**config.mk**
```make
export PLATFORM = ihp-sg13g2
export DESIGN_NAME = comparator_serial_unsigned
export DESIGN_NICKNAME = d
export VERILOG_FILES = /design/src/rtl/comparator_serial_unsigned.sv
export SDC_FILE = /design/constraint.sdc
export NUM_CORES = 1
export LEC_CHECK = 0
export BUFFER_PORTS_ARGS = -buffer_cell sg13g2_buf_2
export CORE_MARGIN = 20
export CORE_UTILIZATION = 60
export DETAILED_ROUTE_END_ITERATION = 7
export HOLD_SLACK_MARGIN = 0.12
export PLACE_DENSITY = 0.87
export SLEW_MARGIN = 20
export SYNTH_ARGS = -nofsm -noshare
export SYNTH_HDL_FRONTEND = slang
export SYNTH_SLANG_ARGS = --single-unit
```
**constraint.sdc**
```tcl
create_clock -name clk_i -period 1.4 [get_ports clk_i]
set_clock_uncertainty 0.05 [all_clocks]
set_input_delay 0.07 -clock clk_i [delete_from_list [all_inputs] [get_ports clk_i]]
set_output_delay 0.07 -clock clk_i [all_outputs]
set_load 0.02 [all_outputs]
```
**src/rtl/comparator_serial_unsigned.sv**
```systemverilog
`timescale 1ns/1ps
// comparator_serial_unsigned
// Multi-cycle magnitude comparator. It applies the 1-bit greater/equal/lesser
// recurrence to a WIDTH-bit operand pair, BITS_PER_CYCLE bits per clock,
// starting with the least significant chunk. The running flags are registered
// between cycles. With signed_i set, the result follows two's-complement order.
//
// Ports:
//   clk_i        clock; all state changes on the rising edge
//   rst_n_i      asynchronous active-low reset
//   clear_i      synchronous abort back to IDLE; overrides every other transition
//   in_valid_i   operand pair offered
//   in_ready_o   block accepts operands (IDLE only)
//   a_i, b_i     operands, captured on the accept edge
//   signed_i     1 = two's-complement compare, captured on the accept edge
//   out_valid_o  result available (DONE)
//   out_ready_i  consumer takes the result
//   greater_o    A > B   (0 unless out_valid_o)
//   equal_o      A == B  (0 unless out_valid_o)
//   lesser_o     A < B   (0 unless out_valid_o)
//   busy_o       RUN or DONE
module comparator_serial_unsigned #(
  parameter int WIDTH          = 32,
  parameter int BITS_PER_CYCLE = 1
) (
  input  logic             clk_i,
  input  logic             rst_n_i,
  input  logic             clear_i,
  input  logic             in_valid_i,
  output logic             in_ready_o,
  input  logic [WIDTH-1:0] a_i,
  input  logic [WIDTH-1:0] b_i,
  input  logic             signed_i,
  output logic             out_valid_o,
  input  logic             out_ready_i,
  output logic             greater_o,
  output logic             equal_o,
  output logic             lesser_o,
  output logic             busy_o
);

  localparam int N     = WIDTH / BITS_PER_CYCLE;
  localparam int CNT_W = (N > 1) ? $clog2(N) : 1;
  localparam logic [CNT_W-1:0] LAST_CHUNK = CNT_W'(N - 1);
  localparam logic [BITS_PER_CYCLE-1:0] MSB_MASK =
    BITS_PER_CYCLE'(1) << (BITS_PER_CYCLE - 1);

  generate
    if (WIDTH < 2 || BITS_PER_CYCLE < 1 || (WIDTH % BITS_PER_CYCLE) != 0) begin : g_param_check
      $error("comparator_serial_unsigned: WIDTH must be >= 2 and divisible by BITS_PER_CYCLE");
    end
  endgenerate

  typedef enum logic [1:0] {
    ST_IDLE = 2'd0,
    ST_RUN  = 2'd1,
    ST_DONE = 2'd2
  } state_t;

  state_t           state_reg, state_next;
  logic [WIDTH-1:0] a_reg, a_next;
  logic [WIDTH-1:0] b_reg, b_next;
  logic             signed_reg, signed_next;
  logic             gt_reg, gt_next;
  logic             eq_reg, eq_next;
  logic             lt_reg, lt_next;
  logic [CNT_W-1:0] cnt_reg, cnt_next;

  // The operand registers shift right by one chunk per RUN cycle, so the
  // chunk being resolved always sits in the low BITS_PER_CYCLE bits.
  logic                      last_chunk;
  logic                      flip_sign;
  logic [BITS_PER_CYCLE-1:0] a_chunk;
  logic [BITS_PER_CYCLE-1:0] b_chunk;

  assign last_chunk = (cnt_reg == LAST_CHUNK);
  // Inverting both sign bits maps two's-complement order onto unsigned order.
  assign flip_sign  = signed_reg & last_chunk;
  assign a_chunk    = a_reg[BITS_PER_CYCLE-1:0] ^ (flip_sign ? MSB_MASK : '0);
  assign b_chunk    = b_reg[BITS_PER_CYCLE-1:0] ^ (flip_sign ? MSB_MASK : '0);

  // Chain of 1-bit cells. Index 0 carries the registered flags in; each cell
  // lets a differing bit override whatever the lower bits decided.
  logic [BITS_PER_CYCLE:0] gt_c;
  logic [BITS_PER_CYCLE:0] eq_c;
  logic [BITS_PER_CYCLE:0] lt_c;

  assign gt_c[0] = gt_reg;
  assign eq_c[0] = eq_reg;
  assign lt_c[0] = lt_reg;

  generate
    for (genvar gi = 0; gi < BITS_PER_CYCLE; gi++) begin : g_cell
      logic bit_same;
      assign bit_same    = ~(a_chunk[gi] ^ b_chunk[gi]);
      assign gt_c[gi+1]  = (a_chunk[gi] & ~b_chunk[gi]) | (bit_same & gt_c[gi]);
      assign lt_c[gi+1]  = (~a_chunk[gi] & b_chunk[gi]) | (bit_same & lt_c[gi]);
      assign eq_c[gi+1]  = bit_same & eq_c[gi];
    end
  endgenerate

  always_comb begin
    state_next  = state_reg;
    a_next      = a_reg;
    b_next      = b_reg;
    signed_next = signed_reg;
    gt_next     = gt_reg;
    eq_next     = eq_reg;
    lt_next     = lt_reg;
    cnt_next    = cnt_reg;

    unique case (state_reg)
      ST_IDLE: begin
        if (in_valid_i) begin
          a_next      = a_i;
          b_next      = b_i;
          signed_next = signed_i;
          gt_next     = 1'b0;
          eq_next     = 1'b1;
          lt_next     = 1'b0;
          cnt_next    = '0;
          state_next  = ST_RUN;
        end
      end
      ST_RUN: begin
        gt_next  = gt_c[BITS_PER_CYCLE];
        eq_next  = eq_c[BITS_PER_CYCLE];
        lt_next  = lt_c[BITS_PER_CYCLE];
        a_next   = a_reg >> BITS_PER_CYCLE;
        b_next   = b_reg >> BITS_PER_CYCLE;
        cnt_next = cnt_reg + CNT_W'(1);
        if (last_chunk) begin
          state_next = ST_DONE;
        end
      end
      ST_DONE: begin
        if (out_ready_i) begin
          state_next = ST_IDLE;
        end
      end
      default: begin
        state_next = ST_IDLE;
      end
    endcase

    // Abort wins over accept, progress and handshake alike.
    if (clear_i) begin
      state_next = ST_IDLE;
      gt_next    = 1'b0;
      eq_next    = 1'b1;
      lt_next    = 1'b0;
      cnt_next   = '0;
    end
  end

  always_ff @(posedge clk_i or negedge rst_n_i) begin
    if (!rst_n_i) begin
      state_reg  <= ST_IDLE;
      a_reg      <= '0;
      b_reg      <= '0;
      signed_reg <= 1'b0;
      gt_reg     <= 1'b0;
      eq_reg     <= 1'b1;
      lt_reg     <= 1'b0;
      cnt_reg    <= '0;
    end else begin
      state_reg  <= state_next;
      a_reg      <= a_next;
      b_reg      <= b_next;
      signed_reg <= signed_next;
      gt_reg     <= gt_next;
      eq_reg     <= eq_next;
      lt_reg     <= lt_next;
      cnt_reg    <= cnt_next;
    end
  end

  // Handshake and result outputs depend on registered state only.
  assign in_ready_o  = (state_reg == ST_IDLE);
  assign out_valid_o = (state_reg == ST_DONE);
  assign busy_o      = (state_reg != ST_IDLE);
  assign greater_o   = out_valid_o & gt_reg;
  assign equal_o     = out_valid_o & eq_reg;
  assign lesser_o    = out_valid_o & lt_reg;

endmodule

```
==> results.py, run 1 <==
metrics = {
    "outcome": {
        "outcome": "complete, but fails checks",
        "violations": "fanout limit",
    },
    "synth": {
        "synth_top_area_share_pct": 54.12,
        "syn_avg_cell_area_um2": 24.87,
        "synthTopCellsByArea": "dfrbpq_1 (54%), mux2_1 (33%), buf_8 (4.2%)",
        "ys_seq_elements": 75,
        "ys_types": 22,
        "syn_area_um2": 6789,
        "yosysSeqAreaShare_pct": 54.12,
        "synth_cells": 273,
        "syn_nets": 343,
        "synth_top_area_cell": "dfrbpq_1",
        "yosys_warnings": 1,
    },
    "clock_network": {
        "cts_buffers": 17,
        "cts_max_path_buffers": 2,
        "cts-resized-gates": 0,
        "worstSkewPairLatency_ps": 330,
        "clkTransAtPathRegs_ps": 30,
        "cts_tree": "done",
        "clkSinkCount": 75,
        "cts_root_buf": "buf_4",
        "htreeDepth": 4,
    },
    "sta": {
        "drv_slew": 0,
        "rsz0062_at_grt": "no",
        "worst_pin_slew_ps": 239.9,
        "hold_ws_ps": 251.1,
        "setup_violations": 0,
        "tns_ps": 0,
        "finalHoldViolCount": 0,
        "finalCritPeriodShare_pct": 94.37,
        "maxSlewHeadroom_pct": 90.43,
        "min_period_ps": 1321,
        "drv_fanout": 1,
        "max_freq_ghz": 0.7569,
    },
    "global_route": {
        "grt_pass1_vias": 3123,
        "grt_antenna_before_repair": 0,
        "grt_max_degree": 17,
        "grt_usage_pct": 9.211,
        "grt.overflow.total": 0,
        "grt_pass1_wl_um": 21770,
    },
    "routing": {
        "wl_um": 14230,
        "postRouteAntennaNets": 0,
        "viasPerCell": 6.130,
        "wl_per_cell_um": 30.74,
        "drcViolationCount": 0,
        "drt-pass1-iter-count": 4,
        "num_vias": 2838,
        "drtIter0Drc": 144,
    },
    "final_layout": {
        "diodes": 0,
        "nets": 530,
        "syn2layout_area_growth_pct": 33.22,
        "drive_gt1_share_pct": 22.89,
    },
    "run": {
        "drv_cap": 0,
    },
    "worst_setup_path": {
        "max_stage_delay_ps": 380,
        "path_class": "flip-flop to flip-flop",
        "worst_ep_required_time_ps": 1560,
        "critPathLaunchType": "flip-flop",
        "cp.arrival_ps": 1490,
        "crit_path_cell_trace": "nor2_1 > and2_1 > mux2_1 > dlygate4sd3_1",
        "crit_family": "buffers and inverters",
        "r2r_slack_ps": 80,
        "path_max_fanout": 6,
        "endpoint_kind": "flip-flop",
        "path_buf_inv": 1,
        "crit_slowest_cell": "dlygate4sd3_1",
    },
    "place": {
        "port_buffers": 75,
        "hpwl_um": 9191,
        "routabilityCongestion": 0.5349,
    },
    "power": {
        "p_per_area_nw_per_um2": 617.4,
        "power_leakage_nw": 206.2,
        "finalPower_mw": 5.584,
        "vdd_drop_max_mv": 8.918,
    },
    "die": {
        "n_tap_cell": 0,
        "core-area_um2": 10830,
        "die_w_um": 146.4,
        "pin_count": 76,
        "std_cell_rows": 27,
        "die-area_um2": 21430,
        "start_util_pct": 62.71,
        "dieHeight_um": 146.4,
    },
    "hold_path": {
        "hp-class": "input port to flip-flop",
    },
}
-- what timing repair did --
item                      CTS  global route
setup buffers               0             0
hold buffers               70             0
hold endpoints to repair   96             0
-- power breakdown --
group / total (mW) / switching [mW] / internal (mW)
Sequential: 3.39 / 0.127 / 3.26
Clock: 1.43 / 0.558 / 0.871
Combinational: 0.764 / 0.255 / 0.509
-- cells in the mapped netlist --
cell	number
mux2_1	125
nand2b_2	1
o21ai_1	9
a22oi_1	2
and4_1	2
buf_8	12
buf_2	3
nand2_1	7
nor2_1	4
nor2b_1	3
and3_1	1
nand2b_1	1
and4_2	1
nor3_1	3
dfrbpq_1	75
a21oi_1	5
inv_1	6
a221oi_1	2
and2_1	3
or3_1	3
nand3_1	2
or2_1	3
-- metrics by stage --
step | setup slack [ps] | cell area (um2) | std cells | util (%)
CTS | 122.3 | 9045 | 463 | 83.54
finish | 78.81 | 9045 | 463 | 83.54
detailed placement | 230.3 | 7483 | 371 | 69.11
global route | 44.79 | 9045 | 463 | 83.54
global placement | 253.0 | 7483 | 371 | 69.11
floorplan | 500.7 | 6789 | 273 | -
-- worst min-delay path, cell delays in order --
cell and delay, ps:
dlygate4sd3_1 350, buf_2 120, nor3_1 60
-- layer usage --
layer / track usage, % / share of wire, % / vias to the layer above / wire length (um)
Metal1: - / - / 1423 / -
Metal2: 24.94 / 57 / 1316 / 8124
Metal3: 12.58 / 38 / 91 / 5447
Metal4: 1.034 / 4.5 / 8 / 638
Metal5: 0 / 0.16 / - / 23
-- kinds of logic after synthesis --
kind of cell	after synthesis	synth area share, %
multiplexers	125	33.40
buffers and inverters	21	5.051
flip-flops	75	54.12
AO/OA/AOI/OAI	18	2.618
AND/OR/NAND/NOR	34	4.810
-- worst paths after layout --
kind / depth (start not counted) / startpoint / end
min reg2reg: 2 / lt_reg / lt_reg
max: 4 / state_reg[0] / signed_reg
min in group asynchronous: 3 / rst_n_i / b_reg[4]
min: 3 / clear_i / state_reg[0]
max in group asynchronous: 4 / rst_n_i / a_reg[4]
max reg2reg: 4 / state_reg[0] / signed_reg
-- area by class of cell --
cell class	count	area, um2
Clock buffer	17	391.9
Clock inverter	5	27.22
Fill cell	334	1782
Inverter	6	32.66
Multi-Input combinational cell	177	2772
Sequential cell	75	3674
Timing Repair Buffer	183	2146
-- placed cells by master, fill, tap and decap left out, drive strengths merged, types with 4 or more instances in the layout --
cell | netlist | routed
mux2 | 125 | 125
dlygate4sd3 | 0 | 70
dfrbpq | 75 | 75
buf | 15 | 130
nor2 | 4 | 4
nand2 | 7 | 7
inv | 6 | 11
a21oi | 5 | 5
o21ai | 9 | 9
No activity file was read; power rests on OpenSTA's default activity.
==> run 2: changes to the inputs <==
ABC_AREA = 1   (was not set)
HOLD_SLACK_MARGIN = not set   (was 0.12)
PLACE_DENSITY = 0.95   (was 0.87)
==> results.py, run 2 <==
metrics = {
    "sta": {
        "finalCritPeriodShare_pct": 90.94,
        "worst_pin_slew_ps": 249.3,
        "drv_slew": 0,
        "maxSlewHeadroom_pct": 90.06,
        "drv_fanout": 1,
        "tns_ps": 0,
        "rsz0062_at_grt": "no",
        "max_freq_ghz": 0.7855,
        "setup_violations": 0,
        "setup_slack_ps": 126.9,
        "min_period_ps": 1273,
        "finalHoldViolCount": 0,
    },
    "clock_network": {
        "cts_setup_buffers": 0,
        "cts_max_path_buffers": 2,
        "cts_buffers": 17,
        "cts_tree": "done",
        "worstSkewPairLatency_ps": 330,
        "clkSinkCount": 75,
        "cts_root_buf": "buf_4",
        "clkTransAtPathRegs_ps": 30,
        "htreeDepth": 4,
    },
    "routing": {
        "metal4_length_um": 1032,
        "drt-pass1-iter-count": 5,
        "drtIter0Drc": 356,
        "dr_wl_metal3_um": 6144,
        "viasPerCell": 5.920,
        "drcViolationCount": 0,
        "num_vias": 3901,
        "postRouteAntennaNets": 0,
        "wl_per_cell_um": 24.68,
        "wl_metal2_um": 9079,
        "wl_um": 16260,
    },
    "synth": {
        "syn_nets": 534,
        "synth_cells": 464,
        "synth_top_area_share_pct": 53.37,
        "ys_seq_elements": 75,
        "ys.flop_type": "dfrbpq_1",
        "netlist_top_cells_count": "a21oi_1 (130), dfrbpq_1 (75), nor2_1 (70)",
        "synth_top_area_cell": "dfrbpq_1",
        "yosys.area_share.simple_pct": 20.82,
        "ys_types": 23,
        "syn_area_um2": 6884,
        "yosysSeqAreaShare_pct": 53.37,
        "synthTopCellsByArea": "dfrbpq_1 (53%), a21oi_1 (17%), nand2b_1 (8.2%)",
        "synth_xor_area_share_pct": 0.2109,
        "syn_avg_cell_area_um2": 14.84,
        "synth_compound_area_share_pct": 18.19,
        "yosysMostFrequentCell": "a21oi_1",
        "synth.area.mux_share_pct": 0.2636,
        "yosys_warnings": 1,
        "synth_comb_area_leader": "simple AND/OR/NAND/NOR gates",
    },
    "global_route": {
        "grt_use_metal3_pct": 13.96,
        "grt_pass1_vias": 3997,
        "grtUsagemetal4_pct": 0.9630,
        "busiest_layer": "Metal2",
        "grt.overflow.total": 0,
        "grt_antenna_before_repair": 0,
        "metal2_usage_pct": 29.36,
        "grt_max_degree": 17,
        "grt_usage_pct": 10.55,
        "grt_pass1_wl_um": 26000,
    },
    "final_layout": {
        "final_cell_mix": "a21oi_1 (130), buf_2 (82), dfrbpq_1 (75)",
        "diodes": 0,
        "syn2layout_area_growth_pct": 35.08,
        "drive_gt1_share_pct": 15.93,
        "utilization_pct": 85.50,
        "nets": 726,
        "fillers": 363,
        "layout_commonest_cell": "a21oi_1",
    },
    "die": {
        "dieHeight_um": 147.1,
        "die-area_um2": 21640,
        "die_w_um": 147.1,
        "core-area_um2": 10880,
        "pin_count": 76,
        "std_cell_rows": 27,
        "start_util_pct": 63.30,
        "n_tap_cell": 0,
    },
    "hold_path": {
        "hp-class": "input port to flip-flop",
    },
    "run": {
        "drv_cap": 0,
    },
    "power": {
        "vdd_drop_max_mv": 15.33,
        "p_per_area_nw_per_um2": 939.7,
        "finalPower_mw": 8.738,
        "power_leakage_nw": 184.9,
    },
    "worst_setup_path": {
        "endpoint_kind": "flip-flop",
        "path_buf_inv": 4,
        "critPathLaunchType": "flip-flop",
        "max_stage_delay_ps": 210,
        "r2r_slack_ps": 130,
        "path_max_fanout": 8,
        "crit_slowest_cell": "dfrbpq_1",
        "worst_ep_required_time_ps": 1550,
        "crit_path_cell_trace": "inv_1 > a21oi_2 > inv_2 > buf_1 > buf_1 > a21oi_1 > a21oi_1",
        "cp.arrival_ps": 1420,
        "crit_family": "buffers and inverters",
        "path_class": "flip-flop to flip-flop",
    },
    "place": {
        "routabilityCongestion": 0.5112,
        "place_ws_ps": 191.1,
        "port_buffers": 75,
        "hpwl_um": 10460,
    },
    "outcome": {
        "violations": "fanout limit",
        "outcome": "complete, but fails checks",
    },
}
-- run 2: layer usage --
layer / up-vias / share of wire, %
Metal5: - / 0.025
Metal4: 2 / 6.3
Metal3: 149 / 38
Metal2: 1810 / 56
Metal1: 1940 / -
-- run 2: per-stage QoR --
stage          hold WS [ps]  area (um2)  cells
6_report              76.03        9299    659
5_1_grt               87.78        9299    659
4_1_cts               58.81        9297    659
3_5_place_dp          207.7        7751    568
3_3_place_gp          200.1        7751    568
2_1_floorplan         117.0        6884    464
-- run 2: what timing repair did --
| action | 4_1_cts | 5_1_grt |
|---|---|---|
| hold buffers | 69 | 0 |
| endpoints found under the setup margin | 0 | 1 |
| endpoints found under the hold margin | 78 | 0 |
| resized for setup | 0 | 1 |
-- run 2: cells by family (layout without fill, tap and decap cells) --
group                     Yosys count  in the layout
AOI/OAI and AO/OA                 137            137
xor gates and xnor gates            1              1
buffers and inverters              75            270
DFF                                75             75
muxes                               1              1
and+or+nand+nor                   175            175
-- run 2: path summary, 6_finish.rpt --
| path | from | depth (start not counted) | end |
|---|---|---|---|
| min in group asynchronous | rst_n_i | 2 | b_reg[20] |
| worst max register to register | state_reg[0] | 7 | a_reg[22] |
| worst min register to register | b_reg[23] | 2 | b_reg[23] |
| max in group asynchronous | rst_n_i | 4 | gt_reg |
| worst max-delay path | state_reg[0] | 7 | a_reg[22] |
| worst min-delay path | out_ready_i | 5 | state_reg[1] |
-- run 2: power by group --
group / internal, mW / switching, mW / total (mW)
Clock: 0.871 / 0.573 / 1.44
Combinational: 1.09 / 1.67 / 2.77
Sequential: 4.24 / 0.288 / 4.53
-- run 2: worst reg2reg max path: cells and delay by family, from the launching register on --
family	cells	stage delay, ps
buffers and inverters	4	540
AOI/OAI and AO/OA	3	330
DFF	1	210
-- run 2: layout make-up --
cell class	instances	area [um2]	share of cell area (%)
clock inverters	5	27.22	0.2927
clock buffers	17	391.9	4.215
flip-flops and latches	75	3674	39.51
repair buffers	199	2219	23.86
inverters	49	268.5	2.888
multi-input cells	314	2718	29.23
